This design was run with a modified .lib file in place of the original IHP SG13G2 PDK's. Gate delays, capacitances and power were changed (see the excerpt below), so these are not the results of the original IHP SG13G2. The PDK's .lef, .gds and wire RC files are unchanged.

--- src/rtl/seq_divider_6by3.sv ---
// seq_divider_6by3: multi-cycle unsigned restoring divider.
// It retires one quotient bit per clock and uses a start/busy/done handshake.
//
// Ports:
//   clk          rising-edge clock
//   rst          asynchronous active-high reset
//   start        request, sampled only in IDLE
//   dividend     DIVIDEND_W-bit dividend, captured on an accepted start
//   divisor      DIVISOR_W-bit divisor, captured on an accepted start
//   quotient     registered quotient, held until the next result
//   remainder    registered remainder, held until the next result
//   busy         high while a division is in progress
//   done         one-cycle pulse; results are valid from this cycle on
//   div_by_zero  set with done when the captured divisor was 0
module seq_divider_6by3 #(
  parameter int unsigned DIVIDEND_W = 6,
  parameter int unsigned DIVISOR_W  = 3
) (
  input  logic                  clk,
  input  logic                  rst,
  input  logic                  start,
  input  logic [DIVIDEND_W-1:0] dividend,
  input  logic [DIVISOR_W-1:0]  divisor,
  output logic [DIVIDEND_W-1:0] quotient,
  output logic [DIVISOR_W-1:0]  remainder,
  output logic                  busy,
  output logic                  done,
  output logic                  div_by_zero
);

  localparam int unsigned RemW = DIVISOR_W + 1;
  localparam int unsigned CntW = $clog2(DIVIDEND_W + 1);

  typedef enum logic [1:0] {StIdle, StRun, StDone} state_e;

  state_e                state_q, state_d;
  logic [DIVIDEND_W-1:0] dvd_sr_q, dvd_sr_d;
  logic [DIVISOR_W-1:0]  dvs_q, dvs_d;
  logic [RemW-1:0]       rem_q, rem_d;
  logic [DIVIDEND_W-1:0] quo_q, quo_d;
  logic [CntW-1:0]       cnt_q, cnt_d;
  logic [DIVIDEND_W-1:0] quotient_q, quotient_d;
  logic [DIVISOR_W-1:0]  remainder_q, remainder_d;
  logic                  busy_q, busy_d;
  logic                  done_q, done_d;
  logic                  dbz_q, dbz_d;

  // One restoring step: bring in the next dividend bit and subtract when it fits.
  logic [RemW-1:0]       r_shift;
  logic [RemW-1:0]       r_step;
  logic                  q_bit;
  logic [DIVIDEND_W-1:0] q_step;

  always_comb begin
    r_shift = (rem_q << 1) | RemW'(dvd_sr_q[DIVIDEND_W-1]);
    q_bit   = (r_shift >= {1'b0, dvs_q});
    r_step  = q_bit ? (r_shift - {1'b0, dvs_q}) : r_shift;
    q_step  = (quo_q << 1) | DIVIDEND_W'(q_bit);
  end

  always_comb begin
    state_d     = state_q;
    dvd_sr_d    = dvd_sr_q;
    dvs_d       = dvs_q;
    rem_d       = rem_q;
    quo_d       = quo_q;
    cnt_d       = cnt_q;
    quotient_d  = quotient_q;
    remainder_d = remainder_q;
    busy_d      = busy_q;
    done_d      = 1'b0;
    dbz_d       = dbz_q;

    unique case (state_q)
      StIdle: begin
        if (start) begin
          if (divisor == '0) begin
            // Divide-by-zero bypasses RUN: saturated quotient, busy never rises.
            quotient_d  = '1;
            remainder_d = '0;
            dbz_d       = 1'b1;
            done_d      = 1'b1;
            state_d     = StDone;
          end else begin
            dvd_sr_d = dividend;
            dvs_d    = divisor;
            rem_d    = '0;
            quo_d    = '0;
            cnt_d    = CntW'(DIVIDEND_W);
            busy_d   = 1'b1;
            dbz_d    = 1'b0;
            state_d  = StRun;
          end
        end
      end
      StRun: begin
        dvd_sr_d = dvd_sr_q << 1;
        rem_d    = r_step;
        quo_d    = q_step;
        cnt_d    = cnt_q - CntW'(1);
        if (cnt_q == CntW'(1)) begin
          quotient_d  = q_step;
          remainder_d = r_step[DIVISOR_W-1:0];
          busy_d      = 1'b0;
          done_d      = 1'b1;
          state_d     = StDone;
        end
      end
      StDone: begin
        state_d = StIdle;
      end
      default: begin
        state_d = StIdle;
      end
    endcase
  end

  always_ff @(posedge clk or posedge rst) begin
    if (rst) begin
      state_q     <= StIdle;
      dvd_sr_q    <= '0;
      dvs_q       <= '0;
      rem_q       <= '0;
      quo_q       <= '0;
      cnt_q       <= '0;
      quotient_q  <= '0;
      remainder_q <= '0;
      busy_q      <= 1'b0;
      done_q      <= 1'b0;
      dbz_q       <= 1'b0;
    end else begin
      state_q     <= state_d;
      dvd_sr_q    <= dvd_sr_d;
      dvs_q       <= dvs_d;
      rem_q       <= rem_d;
      quo_q       <= quo_d;
      cnt_q       <= cnt_d;
      quotient_q  <= quotient_d;
      remainder_q <= remainder_d;
      busy_q      <= busy_d;
      done_q      <= done_d;
      dbz_q       <= dbz_d;
    end
  end

  // The final partial remainder is below the divisor, so its top bit must be clear.
  always_comb begin
    if (state_q == StRun && cnt_q == CntW'(1)) begin
      assert (r_step[DIVISOR_W] == 1'b0);
    end
  end

  assign quotient    = quotient_q;
  assign remainder   = remainder_q;
  assign busy        = busy_q;
  assign done        = done_q;
  assign div_by_zero = dbz_q;

endmodule
--- config.mk ---
export PLATFORM = ihp-sg13g2
export DESIGN_NAME = seq_divider_6by3
export DESIGN_NICKNAME = d
export VERILOG_FILES = /design/src/rtl/seq_divider_6by3.sv
export SDC_FILE = /design/constraint.sdc
export NUM_CORES = 1
export LEC_CHECK = 0
export ABC_CLOCK_PERIOD_IN_PS = 1200
export BUFFER_PORTS_ARGS = -buffer_cell sg13g2_buf_1
export CAP_MARGIN = 20
export CELL_PAD_IN_SITES_DETAIL_PLACEMENT = 0
export CELL_PAD_IN_SITES_GLOBAL_PLACEMENT = 1
export CORE_MARGIN = 24
export CORE_UTILIZATION = 30
export CTS_CLUSTER_DIAMETER = 50
export DETAILED_ROUTE_END_ITERATION = 8
export GPL_TIMING_DRIVEN = 0
export LIB_FILES = /design/modified/sg13g2_stdcell_typ_1p20V_25C.lib
export PLACE_DENSITY_LB_ADDON = 0.15
export RECOVER_POWER = 100
export SYNTH_ARGS = -nofsm -noshare
export SYNTH_HDL_FRONTEND = slang
export SYNTH_SLANG_ARGS = --single-unit
--- constraint.sdc ---
create_clock -name clk -period 1.2 [get_ports clk]
set_clock_uncertainty 0.2 [all_clocks]
set_input_delay 0.06 -clock clk [delete_from_list [all_inputs] [get_ports clk]]
set_output_delay 0.06 -clock clk [all_outputs]
set_load 0.01 [all_outputs]
--- ihp-sg13g2_excerpts/config.mk ---
# Some lines of ihp-sg13g2/config.mk
# The design's config.mk overrides what is set with ?=.
export DONT_USE_CELLS += \
sg13g2_lgcp_1 \
sg13g2_sighold \
sg13g2_slgcp_1 \
sg13g2_dfrbp_2
export MIN_ROUTING_LAYER    ?= Metal2
export MAX_ROUTING_LAYER    ?= Metal5
--- ihp-sg13g2_excerpts/tech.lef ---
# Some lines of ihp-sg13g2/lef/sg13g2_tech.lef
LAYER Metal1
  TYPE ROUTING ;
  DIRECTION HORIZONTAL ;
  PITCH 0.42 ;
  WIDTH 0.16 ;
END Metal1
LAYER Metal2
  TYPE ROUTING ;
  DIRECTION VERTICAL ;
  PITCH 0.48 ;
  WIDTH 0.20 ;
END Metal2
LAYER Metal3
  TYPE ROUTING ;
  DIRECTION HORIZONTAL ;
  PITCH 0.42 ;
  WIDTH 0.20 ;
END Metal3
LAYER Metal4
  TYPE ROUTING ;
  DIRECTION VERTICAL ;
  PITCH 0.48 ;
  WIDTH 0.20 ;
END Metal4
LAYER Metal5
  TYPE ROUTING ;
  DIRECTION HORIZONTAL ;
  PITCH 0.42 ;
  WIDTH 0.20 ;
END Metal5
# Some lines of ihp-sg13g2/lef/sg13g2_stdcell.lef
SITE CoreSite
  CLASS CORE ;
  SIZE 0.48 BY 3.78 ;
END CoreSite
--- ihp-sg13g2_excerpts/setRC.tcl ---
# Some lines of ihp-sg13g2/setRC.tcl
# Resistance in kohm and capacitance in pF, per um of wire. Final timing uses extracted values instead.
set_layer_rc -layer Metal2 -resistance 2.53519E-03 -capacitance 1.69121E-04
set_layer_rc -layer Metal3 -resistance 1.54329E-03 -capacitance 1.82832E-04
set_layer_rc -layer Metal4 -resistance 6.31424E-04 -capacitance 1.66454E-04
set_layer_rc -layer Metal5 -resistance 6.84051E-04 -capacitance 8.57431E-05
set_wire_rc -signal -resistance 2.07259E-03 -capacitance 1.73072E-04
set_wire_rc -clock -resistance 2.48603E-03 -capacitance 1.44812E-04
--- ihp-sg13g2_excerpts/modified/cells.lib ---
/* modified .lib: these are not the original PDK's values */
/* Excerpt of the modified library that the flow read. It holds, for a selection of cell families,
   the type with the most total area after synthesis (run 1). It also covers part of the worst setup
   path after layout (run 1). Delay tables are given for some arcs of that path, cut to the rows and
   columns near its slews and loads. Of an arc's conditions, only those that set its delay on the
   path are kept. The other tables are samples, cut to their first index points. Other cells,
   attributes and tables are omitted. */
/* /design/modified/sg13g2_stdcell_typ_1p20V_25C.lib (modified) */
library (sg13g2_stdcell_typ_1p20V_25C) {
  delay_model : table_lookup;
  capacitive_load_unit (1,pf);
  leakage_power_unit : "1pW";
  time_unit : "1ns";
  voltage_unit : "1V";
  input_threshold_pct_fall : 50;
  input_threshold_pct_rise : 50;
  nom_voltage : 1.2;
  output_threshold_pct_fall : 50;
  output_threshold_pct_rise : 50;
  slew_lower_threshold_pct_fall : 20;
  slew_lower_threshold_pct_rise : 20;
  slew_upper_threshold_pct_fall : 80;
  slew_upper_threshold_pct_rise : 80;
  power_lut_template (POWER_7x7ds1) {
    variable_1 : input_transition_time;
    variable_2 : total_output_net_capacitance;
  }
  lu_table_template (TIMING_DELAY_7x7ds1) {
    variable_1 : input_net_transition;
    variable_2 : total_output_net_capacitance;
  }
  power_lut_template (passive_POWER_7x1ds1) {
    variable_1 : input_transition_time;
  }
  cell (sg13g2_a21oi_1) {
    area : 9.072;
    cell_leakage_power : 116.767;
    pin (Y) {
      direction : "output";
      function : "!((A1*A2)+B1)";
      max_capacitance : 0.3;
      timing () {
        related_pin : "A1";
        timing_sense : negative_unate;
        timing_type : combinational;
        cell_rise (TIMING_DELAY_7x7ds1) {
          index_1 ("0.0186, 0.0966");
          index_2 ("0.001, 0.0234, 0.039");
          values ( \
            "0.0445647, 0.169768, 0.255299", \
            "0.0690154, 0.200604, 0.286538" \
          );
        }
      }
      internal_power () {
        related_pin : "B1";
        rise_power (POWER_7x7ds1) {
          index_1 ("0.0186, 0.0966");
          index_2 ("0.001, 0.0234, 0.039");
          values ( \
            "0.00132287, 0.00158681, 0.00156246", \
            "0.0012878, 0.00144001, 0.00146834" \
          );
        }
      }
    }
    pin (A1) {
      direction : "input";
      capacitance : 0.00295364;
    }
    pin (A2) {
      direction : "input";
      capacitance : 0.0029885;
    }
    pin (B1) {
      direction : "input";
      capacitance : 0.00282072;
    }
  }
  cell (sg13g2_and2_1) {
    area : 9.072;
    cell_leakage_power : 236.689;
    pin (X) {
      direction : "output";
      function : "(A*B)";
      max_capacitance : 0.3;
      timing () {
        related_pin : "A";
        timing_sense : positive_unate;
        timing_type : combinational;
        cell_rise (TIMING_DELAY_7x7ds1) {
          index_1 ("0.0186, 0.0966, 0.174");
          index_2 ("0.001, 0.0234, 0.039");
          values ( \
            "0.0483972, 0.0986099, 0.130513", \
            "0.0718957, 0.122819, 0.154667", \
            "0.087316, 0.138842, 0.170855" \
          );
        }
      }
    }
    pin (A) {
      direction : "input";
      capacitance : 0.00203405;
    }
    pin (B) {
      direction : "input";
      capacitance : 0.0020289;
    }
  }
  cell (sg13g2_buf_1) {
    area : 7.2576;
    cell_leakage_power : 155.547;
    pin (X) {
      direction : "output";
      function : "A";
      max_capacitance : 0.3;
      timing () {
        related_pin : "A";
        timing_sense : positive_unate;
        timing_type : combinational;
        cell_rise (TIMING_DELAY_7x7ds1) {
          index_1 ("0.0186, 0.0966");
          index_2 ("0.001, 0.0234");
          values ( \
            "0.0273355, 0.0634233", \
            "0.0456359, 0.0820754" \
          );
        }
      }
    }
    pin (A) {
      direction : "input";
      capacitance : 0.00178808;
    }
  }
  cell (sg13g2_dfrbpq_1) {
    area : 48.9888;
    cell_leakage_power : 444.149;
    pin (Q) {
      direction : "output";
      function : "IQ";
      max_capacitance : 0.3;
      timing () {
        related_pin : "CLK";
        timing_sense : non_unate;
        timing_type : rising_edge;
        cell_rise (TIMING_DELAY_7x7ds1) {
          index_1 ("0.0186, 0.0966");
          index_2 ("0.001, 0.0234, 0.039");
          values ( \
            "0.115671, 0.163951, 0.196005", \
            "0.143473, 0.192179, 0.224319" \
          );
        }
      }
    }
    pin (CLK) {
      direction : "input";
      capacitance : 0.00213265;
      internal_power () {
        rise_power (passive_POWER_7x1ds1) {
          index_1 ("0.0186, 0.0966, 0.174");
          values ( \
            "0.00706995, 0.00682272, 0.00683962" \
          );
        }
      }
    }
    pin (D) {
      direction : "input";
      capacitance : 0.00109311;
    }
    pin (RESET_B) {
      direction : "input";
      capacitance : 0.00391673;
    }
    ff (IQ,IQN) {
      clear : "RESET_B'";
      clocked_on : "CLK";
      next_state : "D";
    }
  }
  cell (sg13g2_inv_1) {
    area : 5.4432;
    cell_leakage_power : 95.1348;
    pin (Y) {
      direction : "output";
      function : "!(A)";
      max_capacitance : 0.3;
      timing () {
        related_pin : "A";
        timing_sense : negative_unate;
        timing_type : combinational;
        cell_rise (TIMING_DELAY_7x7ds1) {
          index_1 ("0.0186, 0.0966");
          index_2 ("0.001, 0.0234, 0.039");
          values ( \
            "0.0137783, 0.0568809, 0.0858518", \
            "0.0266884, 0.0853439, 0.115469" \
          );
        }
      }
    }
    pin (A) {
      direction : "input";
      capacitance : 0.00240866;
    }
  }
  cell (sg13g2_mux2_1) {
    area : 18.144;
    cell_leakage_power : 381.825;
    pin (X) {
      direction : "output";
      function : "(!S*A0)+(S*A1)";
      max_capacitance : 0.3;
      timing () {
        related_pin : "S";
        timing_sense : negative_unate;
        timing_type : combinational;
        when : "(A0 * !A1)";
        cell_fall (TIMING_DELAY_7x7ds1) {
          index_1 ("0.0966, 0.174");
          index_2 ("0.001, 0.0234");
          values ( \
            "0.175432, 0.242757", \
            "0.197131, 0.264336" \
          );
        }
      }
    }
    pin (A0) {
      direction : "input";
      capacitance : 0.00272494;
    }
    pin (A1) {
      direction : "input";
      capacitance : 0.00282692;
    }
    pin (S) {
      direction : "input";
      capacitance : 0.0049493;
    }
  }
  cell (sg13g2_nand2_1) {
    area : 7.2576;
    cell_leakage_power : 88.5577;
    pin (Y) {
      direction : "output";
      function : "!(A*B)";
      max_capacitance : 0.3;
    }
    pin (A) {
      direction : "input";
      capacitance : 0.00253962;
    }
    pin (B) {
      direction : "input";
      capacitance : 0.00262075;
    }
  }
  cell (sg13g2_nand2b_1) {
    area : 9.072;
    pin (Y) {
      direction : "output";
      function : "!(!A_N*B)";
      max_capacitance : 0.3;
      timing () {
        related_pin : "A_N";
        timing_sense : positive_unate;
        timing_type : combinational;
        cell_fall (TIMING_DELAY_7x7ds1) {
          index_1 ("0.0186, 0.0966");
          index_2 ("0.001, 0.0234");
          values ( \
            "0.0607708, 0.153925", \
            "0.0920124, 0.185742" \
          );
        }
      }
      timing () {
        related_pin : "B";
        timing_sense : negative_unate;
        timing_type : combinational;
        cell_fall (TIMING_DELAY_7x7ds1) {
          index_1 ("0.0186, 0.0966");
          index_2 ("0.001, 0.0234");
          values ( \
            "0.0367197, 0.128531", \
            "0.059334, 0.162927" \
          );
        }
      }
    }
    pin (A_N) {
      direction : "input";
      capacitance : 0.00197312;
    }
    pin (B) {
      direction : "input";
      capacitance : 0.00266233;
    }
  }
  cell (sg13g2_nor2_1) {
    area : 7.2576;
    pin (Y) {
      direction : "output";
      function : "!(A+B)";
      max_capacitance : 0.3;
      timing () {
        related_pin : "B";
        timing_sense : negative_unate;
        timing_type : combinational;
        cell_rise (TIMING_DELAY_7x7ds1) {
          index_1 ("0.0966, 0.174, 0.3294");
          index_2 ("0.001, 0.0234");
          values ( \
            "0.0384901, 0.134104", \
            "0.046645, 0.156056", \
            "0.0577742, 0.194612" \
          );
        }
      }
    }
    pin (A) {
      direction : "input";
      capacitance : 0.00270621;
    }
    pin (B) {
      direction : "input";
      capacitance : 0.00259796;
    }
  }
  cell (sg13g2_nor3_1) {
    area : 9.072;
    cell_leakage_power : 116.953;
    pin (Y) {
      direction : "output";
      function : "!(A+B+C)";
      max_capacitance : 0.3;
    }
    pin (A) {
      direction : "input";
      capacitance : 0.00267977;
    }
    pin (B) {
      direction : "input";
      capacitance : 0.00268981;
    }
    pin (C) {
      direction : "input";
      capacitance : 0.0025799;
    }
  }
  cell (sg13g2_o21ai_1) {
    area : 9.072;
    cell_leakage_power : 129.173;
    pin (Y) {
      direction : "output";
      function : "!((A1+A2)*B1)";
      max_capacitance : 0.3;
      timing () {
        related_pin : "A1";
        timing_sense : negative_unate;
        timing_type : combinational;
        cell_rise (TIMING_DELAY_7x7ds1) {
          index_1 ("0.0186, 0.0966, 0.174");
          index_2 ("0.001, 0.0234, 0.039");
          values ( \
            "0.0614942, 0.205737, 0.304505", \
            "0.0877204, 0.235549, 0.334578", \
            "0.104773, 0.261064, 0.360455" \
          );
        }
      }
      internal_power () {
        related_pin : "B1";
        rise_power (POWER_7x7ds1) {
          index_1 ("0.0186, 0.0966, 0.174");
          index_2 ("0.001, 0.0234, 0.039");
          values ( \
            "0.00117378, 0.00152972, 0.00152444", \
            "0.00106748, 0.00136613, 0.00139314", \
            "0.00117025, 0.00126587, 0.00136038" \
          );
        }
      }
    }
    pin (A1) {
      direction : "input";
      capacitance : 0.00256238;
    }
    pin (A2) {
      direction : "input";
      capacitance : 0.00253886;
    }
    pin (B1) {
      direction : "input";
      capacitance : 0.00243932;
    }
  }
  cell (sg13g2_or2_1) {
    area : 9.072;
    cell_leakage_power : 119.491;
    pin (X) {
      direction : "output";
      function : "(A+B)";
      max_capacitance : 0.3;
      timing () {
        related_pin : "A";
        timing_sense : positive_unate;
        timing_type : combinational;
        cell_rise (TIMING_DELAY_7x7ds1) {
          index_1 ("0.0186, 0.0966");
          index_2 ("0.001, 0.0234");
          values ( \
            "0.0501664, 0.108883", \
            "0.0832421, 0.142425" \
          );
        }
      }
    }
    pin (A) {
      direction : "input";
      capacitance : 0.00222187;
    }
    pin (B) {
      direction : "input";
      capacitance : 0.00206741;
    }
  }
  cell (sg13g2_xnor2_1) {
    area : 14.5152;
    cell_leakage_power : 331.104;
    pin (Y) {
      direction : "output";
      function : "!(A^B)";
      max_capacitance : 0.3;
      timing () {
        related_pin : "A";
        timing_sense : non_unate;
        timing_type : combinational;
        cell_rise (TIMING_DELAY_7x7ds1) {
          index_1 ("0.0186, 0.0966");
          index_2 ("0.001, 0.0234, 0.039");
          values ( \
            "0.0397092, 0.136083, 0.201733", \
            "0.0598146, 0.159566, 0.225482" \
          );
        }
      }
    }
    pin (A) {
      direction : "input";
      capacitance : 0.00460987;
    }
    pin (B) {
      direction : "input";
      capacitance : 0.00417241;
    }
  }
}
(results with the modified .lib)
* After elaboration in Yosys (flattened, before gate mapping)
Cells that the tools add are included.
** Storage, ports and cells
- Input bits :: 12
- Register bits after elaboration :: 34
- Output and inout bits :: 12
- Logic and storage cells :: 65
** Operators by class
- Add/sub/neg operators :: 2
- Bitwise operators :: 3
- Order comparisons :: 1
- Reductions and logical operators :: 9
- Multiplexer cells :: 33
- Equality and inequality tests :: 6
** Operator list (number)
- $mux W6 :: 5
- $mux W3 :: 8
- $pmux W6 S2 :: 2
- $pmux W3 S2 :: 3
- $mux W5 :: 2
- $pmux W5 S2 :: 1
- $ne A2 B2 Y1 const B :: 4
- $reduce_and A4 Y1 :: 2
- $mux W1 :: 6
- $mux W2 :: 3
- $or A6 B1 Y6 :: 1
- $reduce_and A3 Y1 :: 2
- $ge A4 B3 Y1 :: 1
- $or A4 B1 Y4 :: 1
- $pmux W1 S2 :: 2
- $pmux W2 S2 :: 1
- $reduce_and A2 Y1 :: 2
- $eq A3 B1 Y1 const B :: 1
- $logic_not A3 Y1 :: 1
- $sub A3 B1 Y3 const B :: 1
- $sub A3 B3 Y3 :: 1
- $eq A2 B1 Y1 const B :: 1
- $logic_not A2 Y1 :: 1
- $reduce_bool A2 Y1 :: 1
- $not A1 Y1 :: 1

* Logic depth before layout (Yosys ltp)
Gate-level depths: netlist (run 1).
- Word-level depth :: 5
- Gate-level depth with buffers :: 6

* Least setup slack after synthesis (run 1)
No wires, ideal clock.
- Path type :: flip-flop to flip-flop
- Start point :: register dvs_q[1]
- End point :: register rem_q[2]
- Stages on the path, launching flop included :: 6
- Arrival :: 0.750 ns
- Clock period less this slack :: 1.036 ns
- Path slack :: 0.164 ns
- Path buffers :: 0
- Required time :: 0.914 ns
- Setup time :: 0.086 ns
- Cell sequence :: dfrbpq_1 > nand3b_1 > and2_1 > a221oi_1 > a21o_1 > a21o_1
** Between the ends
- Longest elaborated chain between the ends :: 3
- Elaborated cells on any way between the ends :: 4
- Those cells by class :: add/sub: 1; order compare: 1; mux: 2
** RTL lines
- from (decl) :: RTL line 38 : logic [DIVISOR_W-1:0] dvs_q, dvs_d;
- from (signal assigned) :: RTL line 134 : dvs_q <= dvs_d;
- $ge A4 B3 Y1 / $sub A3 B3 Y3 (equally long branches) :: RTL line 56, 57
- $mux W3 (*) :: RTL line 57 : r_step = q_bit ? (r_shift - {1'b0, dvs_q}) : r_shift;
- $pmux W3 S2 (*) :: RTL line 74 : unique case (state_q)
- to (signal assigned) :: RTL line 135 : rem_q <= rem_d;
- to (decl) :: RTL line 39 : logic [RemW-1:0] rem_q, rem_d;
Mark *: on every way between the ends. The rest lies on a longest branch, timed or not.
A chain may end at the register's enable or synchronous reset.

* Final worst setup path (run 1)
- Start point :: input start
- End point :: register dvs_q[1]
** Between the ends
- Longest elaborated chain between the ends :: 1
** RTL lines
- from (decl) :: RTL line 21 : input logic start,
- $reduce_and A3 Y1 (no source line)
Every way passes these cells.

* Cells and area after synthesis (run 1), for the excerpt's cell types
** Cells by type
- dfrbpq_1 :: number 34, area of all instances 1665.6 um^2
- o21ai_1 :: number 22, area of all instances 199.6 um^2
- a21oi_1 :: number 18, area of all instances 163.3 um^2
- nand2_1 :: number 15, area of all instances 108.9 um^2
- inv_1 :: number 19, area of all instances 103.4 um^2
- nor3_1 :: number 10, area of all instances 90.7 um^2
- nand2b_1 :: number 9, area of all instances 81.6 um^2
- nor2_1 :: number 11, area of all instances 79.8 um^2
- and2_1 :: number 6, area of all instances 54.4 um^2
- mux2_1 :: number 3, area of all instances 54.4 um^2
- buf_1 :: number 6, area of all instances 43.5 um^2
- or2_1 :: number 2, area of all instances 18.1 um^2
- xnor2_1 :: number 1, area of all instances 14.5 um^2
- other types (10) :: number 24, area of all instances 255.7 um^2
- total :: number 180, area of all instances 2933.8 um^2

* Worst setup path after layout (run 1), arc by arc
Loads are pin plus wire capacitance. Wire resistance can move a delay away from a plain table lookup.
** Launch
- Path type :: input port to flip-flop
- Input arrival :: 0.0600 ns
** Arcs
- dlygate4sd3_1 :: timing arc A -> X, edge in and out rise -> rise, input wire delay 0.0000 ns, input transition 0.0000 ns, fanout 1, output load 0.0023 pF, arc delay 0.1870 ns, output arrival 0.2470 ns
- buf_1 :: timing arc A -> X, edge in and out rise -> rise, input wire delay 0.0000 ns, input transition 0.0177 ns, fanout 2, output load 0.0116 pF, arc delay 0.0442 ns, output arrival 0.2912 ns
- nand2b_1 :: timing arc B -> Y, edge in and out rise -> fall, input wire delay 0.0002 ns, input transition 0.0305 ns, fanout 4, output load 0.0135 pF, arc delay 0.0922 ns, output arrival 0.3835 ns
- nand2b_1 :: timing arc A_N -> Y, edge in and out fall -> fall, input wire delay 0.0002 ns, input transition 0.0861 ns, fanout 5, output load 0.0216 pF, arc delay 0.1740 ns, output arrival 0.5576 ns
- nor2_1 :: timing arc B -> Y, edge in and out fall -> rise, input wire delay 0.0001 ns, input transition 0.1330 ns, fanout 5, output load 0.0221 pF, arc delay 0.1385 ns, output arrival 0.6962 ns
- mux2_1 :: timing arc S -> X, edge in and out rise -> fall, input wire delay 0.0003 ns, input transition 0.1374 ns, fanout 1, output load 0.0014 pF, arc delay 0.1880 ns, output arrival 0.8844 ns
** At the end point
- Arrival :: 0.8844 ns
- Required time :: 1.0204 ns
- Path slack :: 0.1360 ns

(results with the modified .lib)
==> results of run 1 <==
per-layer routing:
layer / wire length [um] / up-vias / global-route usage (%)
Metal1: - / 747 / -
Metal2: 3150 / 616 / 10.4
Metal3: 2510 / 4 / 6.45
Metal4: 20 / 0 / 0
Metal5: 0 / - / 0
registers in the layout, summed over array words and instances (netlist names):
register and cells:
dvd_sr_q 6, busy 1, div_by_zero 1, quotient 6, rem_q 3, quo_q 5, done 1, dvs_q 3
state_q 2, remainder 3, cnt_q 3
cells in the final DEF (no fill, tap or decap), types with 9 or more instances in the layout:
cell,instances
nor2_1,11
nand2b_1,9
nor3_1,10
a21oi_1,18
o21ai_1,22
nand2_1,15
dlygate4sd3_1,11
dfrbpq_1,34
inv_1,25
buf_1,40
buf_4,9
critical path: cells and delay by family:
kind / cells / cell delay [ps]
buffers and inverters: 2 / 230
and+or+nand+nor: 3 / 400
muxes: 1 / 190
report_power, final:
| group | internal (uW) | switching, uW |
|---|---|---|
| combinational | 393 | 668 |
| sequential | 1410 | 196 |
| clock | 218 | 241 |
layout make-up:
type                    count  area [sq um]  area share, %
repair buffers             45           426           12.1
multi-input cells         121          1130           32.0
flip-flops and latches     34          1670           47.1
clock inverters             6          32.7          0.924
plain buffers               6          43.5           1.23
clock buffers               9           131           3.70
inverters                  19           103           2.93
stage by stage:
step / instance area [sq um] / worst slack, ps / hold slack, ps / utilization [%]
3_5_place_dp: 3170 / 37.3 / -21.2 / 34.0
4_1_cts: 3520 / 35.8 / 4.37 / 37.6
2_1_floorplan: 2930 / 164 / -63.1 / -
5_1_grt: 3530 / 31.1 / 20.0 / 37.8
6_report: 3530 / 136 / 2.04 / 37.8
3_3_place_gp: 3100 / 39.2 / -23.2 / 33.2
final timing paths:
kind                                      endpoint  slack [ps]  cells past startpoint                   start
max                           dvs_q[1]$_DFFE_PP0P_         140                      6                   start
min                         state_q[0]$_DFFE_PP0P_           2                      1  state_q[1]$_DFFE_PP0P_
max reg2reg                quotient[1]$_DFFE_PP0P_         140                      7  state_q[1]$_DFFE_PP0P_
min reg2reg                 state_q[0]$_DFFE_PP0P_           2                      1  state_q[1]$_DFFE_PP0P_
max in group asynchronous  dvd_sr_q[3]$_DFFE_PP0P_         360                      6                     rst
min in group asynchronous   state_q[0]$_DFFE_PP0P_         180                      4                     rst
kinds of logic (layout without fill, tap and decap cells):
family | count (synthesis) | after routing | share of synthesized area [%]
and+or+nand+nor | 70 | 70 | 20.6
buffers and inverters | 25 | 85 | 5.01
DFF | 34 | 34 | 56.8
muxes | 3 | 3 | 1.86
xor gates and xnor gates | 1 | 1 | 0.495
AOI/OAI and AO/OA | 47 | 47 | 15.3
timing repair:
| action | 4_1_cts | 5_1_grt |
|---|---|---|
| endpoints found under the hold margin | 15 | 0 |
| gates resized for setup | 0 | 1 |
| hold buffers | 11 | 0 |
| setup buffers | 0 | 1 |
| endpoints found under the setup margin | 0 | 6 |
==> qor.csv, run 1 <==
stage,metric,value,unit
timing,Final period util,88.7,%
power,total power draw,3120,uW
routing,Final ANT Viol Nets,0,
synth,Seq cells post-synth,34,
routing,routed len/inst,23.7,um
routing,DR vias/cell,5.70,
global_route,grt total ovfl,0,
global_route,Overall Global Routing Usage,4.10,%
timing,fin. max-slew vios,0,
layout,share of layout cells above drive strength 1,4.58,%
synth,Yosys top cell by area,dfrbpq_1,
synth,ranking of synthesized cells by area,"dfrbpq_1 (57%), o21ai_1 (6.8%), a21oi_1 (5.6%)",
synth,"count leader, synth",dfrbpq_1,
timing,Setup TNS,0,ps
worst_setup_path,CP max stage cell,dlygate4sd3_1,
synth,mapped cell area,2930,sq um
global_route,vias in the first global route,1504,
clocking,H-tree levels,3,
routing,Pre-Repair DR Iteration Count,4,
placed_design,buffers added on ports,23,
die,area of the core,9340,sq um
layout,fill count,613,
timing,Tmin final,1060,ps
routing,starting DRC count in detailed routing,57,
die,die span in y,147,um
worst_setup_path,CP most frequent cell,nand2b_1,
clocking,clk slew on worst S/H paths,20,ps
timing,fmax,0.940,GHz
hold_path,HP Class,reg2reg,
power,Max VDD drop,3770,uV
synth,post-synth cell types,23,
clocking,CTS root buf,buf_4,
synth,cell count after synthesis,180,
global_route,initial antenna violation count,0,
timing,max-fanout violation count,0,
die,# IOs,24,
timing,setup violators final,0,
worst_setup_path,Worst setup SP type,input port,
worst_setup_path,WS Path Type,in2reg,
layout,area grow syn2layout,20.5,%
synth,post-synth top area share,56.8,%
placed_design,GP Congestion,0.492,
die,Tap Count,0,
status,status,"finished, final reports clean",
layout,fin cells,240,
synth,"Seq/Total Area, Yosys",56.8,%
power,Static Leak,0.334,uW
die,effective utilization at floorplan,31.4,%
clocking,CTS buffer count,9,
clocking,Max Root-Sink Buffers,2,
die,std cell rows,25,
worst_setup_path,crit-path max FO,5,
layout,ANT cells,0,
placed_design,Placed Cells,213,
clocking,CTS tree,done,
synth,Post-synth top flop,dfrbpq_1,
synth,"Avg Cell Area, Syn",16.3,sq um
clocking,CTS Sinks,34,
layout,Final #Nets,248,
worst_setup_path,delay of the slowest critical-path stage,190,ps
worst_setup_path,worst-path cell chain,dlygate4sd3_1 -> buf_1 -> nand2b_1 -> nand2b_1 -> nor2_1 -> mux2_1,
synth,synth warn,1,
routing,via count,1367,
worst_setup_path,CP endpoint kind,flip-flop,
global_route,first-pass GRT wire length,9590,um
timing,Rel. slew slack,92.4,%
timing,Worst-Margin Slew,190,ps
routing,final WL,5680,um
worst_setup_path,Critical Path AT,880,ps
routing,DRC,0,
global_route,largest net degree at the start of global routing,9,
placed_design,Post-DP HPWL,4390,um
power,power per standard cell area,884,nW/um^2
die,die footprint,21600,sq um
clocking,worst skew pair latency,110,ps
worst_setup_path,data required time of the worst path,1020,ps
timing,Final Hold Viols,0,
die,Die Wd,147,um
timing,RSZ-0062 raised after global routing,no,
run,maxcap violations,0,
synth,"Net Count, Synth",192,
synth,top post-synthesis cells by count,"dfrbpq_1 (34), o21ai_1 (22), inv_1 (19)",
Note: power is estimated with default switching activity, not from simulation.
==> inputs of run 2 (changes only) <==
--- a/config.mk
+++ b/config.mk
@@ -16,3 +16,2 @@
 export DETAILED_ROUTE_END_ITERATION = 8
-export GPL_TIMING_DRIVEN = 0
 export LIB_FILES = /design/modified/sg13g2_stdcell_typ_1p20V_25C.lib
--- a/constraint.sdc
+++ b/constraint.sdc
@@ -4,2 +4,2 @@
 set_output_delay 0.06 -clock clk [all_outputs]
-set_load 0.01 [all_outputs]
+set_load 0.02 [all_outputs]
(results with the modified .lib)
==> qor.csv, run 2 (synthesis results as in run 1) <==
stage,metric,value,unit,change
status,status,"finished, final reports clean",,
placed_design,placed cell areas,3190,sq um,+0.46%
timing,Rel. slew slack,93.8,%,+1.4 points
hold_path,hold path cells,2,,+1
clocking,H-tree levels,3,,unchanged
routing,final WL,5360,um,-5.7%
timing,Tmin final,1070,ps,+6.19 ps
clocking,CTS buffer count,9,,unchanged
die,Tap Count,0,,unchanged
clocking,setup bufs post-CTS,0,,unchanged
routing,WL Metal3,2360,um,-6.0%
timing,max-fanout violation count,0,,unchanged
clocking,CTS Sinks,34,,unchanged
run,maxcap violations,0,,unchanged
die,area of the core,9340,sq um,unchanged
die,std cell rows,25,,unchanged
layout,share of layout cells above drive strength 1,4.13,%,-0.45 points
global_route,vias in the first global route,1474,,-2.0%
timing,setup violators final,0,,unchanged
layout,"most common cell after layout, fill and taps aside",buf_1,,
die,# IOs,24,,unchanged
routing,Metal2 WL,2990,um,-5.1%
timing,fmax,0.934,GHz,-0.58%
placed_design,Post-DP HPWL,4060,um,-7.5%
worst_setup_path,crit-path max FO,8,,+3
layout,final instance area,3550,sq um,+0.36%
timing,RSZ-0062 raised after global routing,no,,
worst_setup_path,data required time of the worst path,1020,ps,about the same
routing,Final ANT Viol Nets,0,,unchanged
timing,Worst-Margin Slew,155,ps,-34.5 ps
clocking,worst skew pair latency,110,ps,about the same
worst_setup_path,CP endpoint kind,flip-flop,,
die,die footprint,21600,sq um,unchanged
clocking,CTS root buf,buf_4,,
hold_path,HP Class,reg2reg,,
global_route,largest net degree at the start of global routing,9,,unchanged
clocking,Max Root-Sink Buffers,2,,unchanged
worst_setup_path,WS Path Type,in2reg,,
clocking,clk slew on worst S/H paths,20,ps,about the same
routing,Pre-Repair DR Iteration Count,4,,unchanged
timing,Final period util,89.2,%,+0.52 points
global_route,first-pass GRT wire length,8960,um,-6.5%
global_route,Overall Global Routing Usage,3.80,%,-0.30 points
layout,ANT cells,0,,unchanged
routing,via count,1375,,+0.59%
placed_design,buffers added on ports,23,,unchanged
timing,Setup TNS,0,ps,unchanged
clocking,CTS tree,done,,
routing,routed len/inst,22.1,um,-6.5%
routing,DRC,0,,unchanged
layout,area grow syn2layout,20.9,%,
routing,DR vias/cell,5.68,,-0.25%
placed_design,GP Congestion,0.492,,about the same
worst_setup_path,Worst setup SP type,input port,,
timing,fin. max-slew vios,0,,unchanged
timing,Final Hold Viols,0,,unchanged
layout,Final #Nets,250,,+0.81%
power,Static Leak,0.334,uW,-0.13%
routing,Metal4 wire length,7,um,-65%
die,Die Wd,147,um,unchanged
power,power per standard cell area,891,nW/um^2,+0.81%
power,Max VDD drop,9530,uV,+150%
routing,starting DRC count in detailed routing,54,,-5.3%
global_route,grt total ovfl,0,,unchanged
die,die span in y,147,um,unchanged
global_route,initial antenna violation count,0,,unchanged
die,effective utilization at floorplan,31.4,%,unchanged
worst_setup_path,Critical Path AT,890,ps,about the same
worst_setup_path,Reg2Reg Depth,6,,-1
layout,most frequent cells in the layout,"buf_1 (41), dfrbpq_1 (34), inv_1 (25), o21ai_1 (22), a21oi_1 (18)",,
layout,post-layout util,38.0,%,+0.14 points
-- run 2: changes by cell type in the layout (fill, tap and decap cells not counted), sizes merged --
cell,before,now
dlygate4sd3,11,12
buf,49,50
-- run 2: per-stage QoR --
step / setup slack, ps / hold WS (ps) / instances / total power [uW]
after floorplan: 164 / -63.1 / 180 / 2310
after global placement: 184 / -22.1 / 215 / 2670
after detailed placement: 154 / -16.4 / 215 / 2690
after CTS: 135 / 9.51 / 242 / 3210
after global routing: 66.1 / 17.4 / 242 / 3480
final: 130 / 6.29 / 242 / 3160
-- run 2: cell type report --
class	instances	area, sq um
multi-input combinational	121	1120
timing repair buffer	53	494
sequential	34	1670
clock inverter	6	32.7
inverter	19	103
fill	616	5800
clock buffer	9	131
-- run 2: layer usage --
| metal | part of all wire [%] | track usage [%] | vias up |
|---|---|---|---|
| Metal5 | 0 | 0 | - |
| Metal4 | 0.13 | 0 | 0 |
| Metal3 | 44 | 6.11 | 2 |
| Metal2 | 56 | 9.48 | 619 |
| Metal1 | - | - | 754 |
-- run 2: where the power goes --
part | internal, uW | switching, uW
clock network | 218 | 230
logic | 406 | 702
registers | 1410 | 195
total | 2030 | 1130
-- run 2: path summary, 6_finish.rpt --
path | startpoint | slack, ps | to
setup / recovery | divisor[2] | 130 | cnt_q[2]$_DFFE_PP0P_
hold / removal | quotient[3]$_DFFE_PP0P_ | 6 | quotient[3]$_DFFE_PP0P_
setup reg to reg | dvs_q[1]$_DFFE_PP0P_ | 150 | rem_q[2]$_DFFE_PP0P_
hold reg to reg | quotient[3]$_DFFE_PP0P_ | 6 | quotient[3]$_DFFE_PP0P_
max in group asynchronous | rst | 430 | remainder[0]$_DFFE_PP0P_
min in group asynchronous | rst | 140 | cnt_q[2]$_DFFE_PP0P_
-- run 2: timing repair --
| item | in CTS | in global routing |
|---|---|---|
| hold buffers | 12 | 0 |
| resized for setup | 0 | 0 |
| endpoints found under the hold margin | 15 | 0 |
-- run 2: critical path, stage by stage --
cell and delay, ps:
dlygate4sd3_1 190, buf_1 40, or3_1 160, nand2b_1 60, buf_1 80, buf_1 100
nand2_1 80, a21oi_1 80, a21oi_1 40
==> inputs of run 3 (changes only) <==
--- a/config.mk
+++ b/config.mk
@@ -16,2 +16,3 @@
 export DETAILED_ROUTE_END_ITERATION = 8
+export GPL_TIMING_DRIVEN = 0
 export LIB_FILES = /design/modified/sg13g2_stdcell_typ_1p20V_25C.lib
==> constraint.sdc (replaced) <==
create_clock -name clk -period 1.2 [get_ports clk]
set_clock_uncertainty 0.2 [all_clocks]
set_input_delay 0.12 -clock clk [delete_from_list [all_inputs] [get_ports clk]]
set_output_delay 0.12 -clock clk [all_outputs]
set_load 0.02 [all_outputs]
(results with the modified .lib)
==> qor.csv, run 3 (synthesis results as in run 1) <==
stage,metric,value,unit,change
timing,fmax,0.890,GHz,-4.8%
timing,RSZ-0062 raised after global routing,no,,
clocking,Max Root-Sink Buffers,2,,unchanged
clocking,CTS Sinks,34,,unchanged
worst_setup_path,CP endpoint kind,flip-flop,,
timing,setup violators final,0,,unchanged
clocking,CTS buffer count,9,,unchanged
clocking,H-tree levels,3,,unchanged
die,effective utilization at floorplan,31.4,%,unchanged
routing,Pre-Repair DR Iteration Count,4,,unchanged
timing,Setup TNS,0,ps,unchanged
timing,PnR worst setup slack,76.3,ps,-53.4 ps
die,# IOs,24,,unchanged
worst_setup_path,Critical Path AT,940,ps,+50 ps
placed_design,pre-CTS WS,37.3,ps,-117 ps
routing,Metal4 wire length,36,um,+410%
layout,final instance area,3510,sq um,-1.2%
die,die span in y,147,um,unchanged
die,area of the core,9340,sq um,unchanged
placed_design,GP Congestion,0.492,,about the same
global_route,Overall Global Routing Usage,4.10,%,+0.30 points
worst_setup_path,Reg2Reg Setup Slack,140,ps,about the same
routing,DR vias/cell,5.74,,+1.1%
worst_setup_path,data required time of the worst path,1020,ps,about the same
hold_path,HP Class,reg2reg,,
timing,fin. max-slew vios,0,,unchanged
routing,Final ANT Viol Nets,0,,unchanged
worst_setup_path,WS Path Type,in2reg,,
global_route,first-pass GRT wire length,9580,um,+6.8%
die,die footprint,21600,sq um,unchanged
timing,Worst-Margin Slew,188,ps,+33.1 ps
clocking,clk slew on worst S/H paths,20,ps,about the same
global_route,vias in the first global route,1504,,+2.0%
timing,Rel. slew slack,92.5,%,-1.3 points
layout,Final #Nets,246,,-1.6%
routing,routed len/inst,23.9,um,+7.8%
routing,Metal2 WL,3140,um,+5.0%
routing,final WL,5680,um,+6.0%
timing,Tmin final,1120,ps,+53.4 ps
die,Tap Count,0,,unchanged
power,Max VDD drop,4050,uV,-58%
clocking,worst skew pair latency,110,ps,about the same
status,status,"finished, final reports clean",,
layout,fill count,613,,-0.49%
die,std cell rows,25,,unchanged
worst_setup_path,Worst setup SP type,input port,,
global_route,initial antenna violation count,0,,unchanged
placed_design,buffers added on ports,23,,unchanged
global_route,grt total ovfl,0,,unchanged
die,Die Wd,147,um,unchanged
timing,max-fanout violation count,0,,unchanged
run,maxcap violations,0,,unchanged
routing,WL Metal3,2500,um,+6.1%
timing,Final period util,93.6,%,+4.5 points
power,Static Leak,0.335,uW,+0.33%
worst_setup_path,crit-path max FO,5,,-3
layout,"most common cell after layout, fill and taps aside",buf_1,,
placed_design,placed cell areas,3170,sq um,-0.46%
global_route,largest net degree at the start of global routing,9,,unchanged
layout,post-layout util,37.5,%,-0.45 points
power,power per standard cell area,907,nW/um^2,+1.8%
routing,starting DRC count in detailed routing,58,,+7.4%
routing,DRC,0,,unchanged
clocking,CTS root buf,buf_4,,
layout,share of layout cells above drive strength 1,5.04,%,+0.91 points
clocking,CTS tree,done,,
layout,ANT cells,0,,unchanged
routing,via count,1367,,-0.58%
layout,area grow syn2layout,19.5,%,
layout,most frequent cells in the layout,"buf_1 (40), dfrbpq_1 (34), inv_1 (25), o21ai_1 (22), a21oi_1 (18)",,
placed_design,Post-DP HPWL,4390,um,+8.1%
timing,Final Hold Viols,0,,unchanged
[run 3: cell count changes in the layout (fill, tap and decap cells not counted), sizes merged]
cell	delta
buf	-1
dlygate4sd3	-3
[run 3: timing repair]
action,in CTS,in global routing
endpoints found under the hold margin,9,0
setup buffers,0,1
gates resized for setup,0,2
endpoints found under the setup margin,0,6
hold buffers,9,0
[run 3: per-layer routing]
layer,vias to the layer above,track usage [%],share of wire [%]
Metal1,743,-,-
Metal2,616,10.4,55
Metal3,8,6.43,44
Metal4,0,0,0.63
Metal5,-,0,0
[run 3: power by group]
group | switching (uW) | total, uW | internal (uW)
Sequential | 195 | 1600 | 1410
Combinational | 724 | 1120 | 392
Clock | 241 | 459 | 218
Total | 1160 | 3180 | 2020
[run 3: final cells by class]
cell class / instances / area [sq um] / share of cell area [%]
timing repair buffer: 43 / 394 / 11.2
clock inverter: 6 / 32.7 / 0.932
buffer: 6 / 43.5 / 1.24
clock buffer: 9 / 131 / 3.73
multi-input combinational: 121 / 1140 / 32.4
inverter: 19 / 103 / 2.95
sequential: 34 / 1670 / 47.5
[run 3: path summary, 6_finish.rpt]
kind                            depth (start not counted)                    from                 endpoint
max in group asynchronous                               5                     rst  dvd_sr_q[3]$_DFFE_PP0P_
worst min register to register                          1  state_q[1]$_DFFE_PP0P_   state_q[0]$_DFFE_PP0P_
worst max register to register                          6    dvs_q[1]$_DFFE_PP0P_     rem_q[2]$_DFFE_PP0P_
worst max-delay path                                    6                   start     dvs_q[1]$_DFFE_PP0P_
worst min-delay path                                    1  state_q[1]$_DFFE_PP0P_   state_q[0]$_DFFE_PP0P_
min in group asynchronous                               3                     rst   state_q[0]$_DFFE_PP0P_
[run 3: stage by stage]
stage               std cells  hold slack (ps)  power [uW]
finish                    238             2.03        3180
global route              238             15.5        3520
CTS                       237             1.63        3200
detailed placement        213            -6.69        2710
global placement          203            -7.29        2630
floorplan                 180            -23.1        2310
[run 3: critical path, stage by stage]
cell and delay, ps:
dlygate4sd3_1 190, buf_1 40, nand2b_1 90, nand2b_1 170
nor2_1 140, mux2_1 190
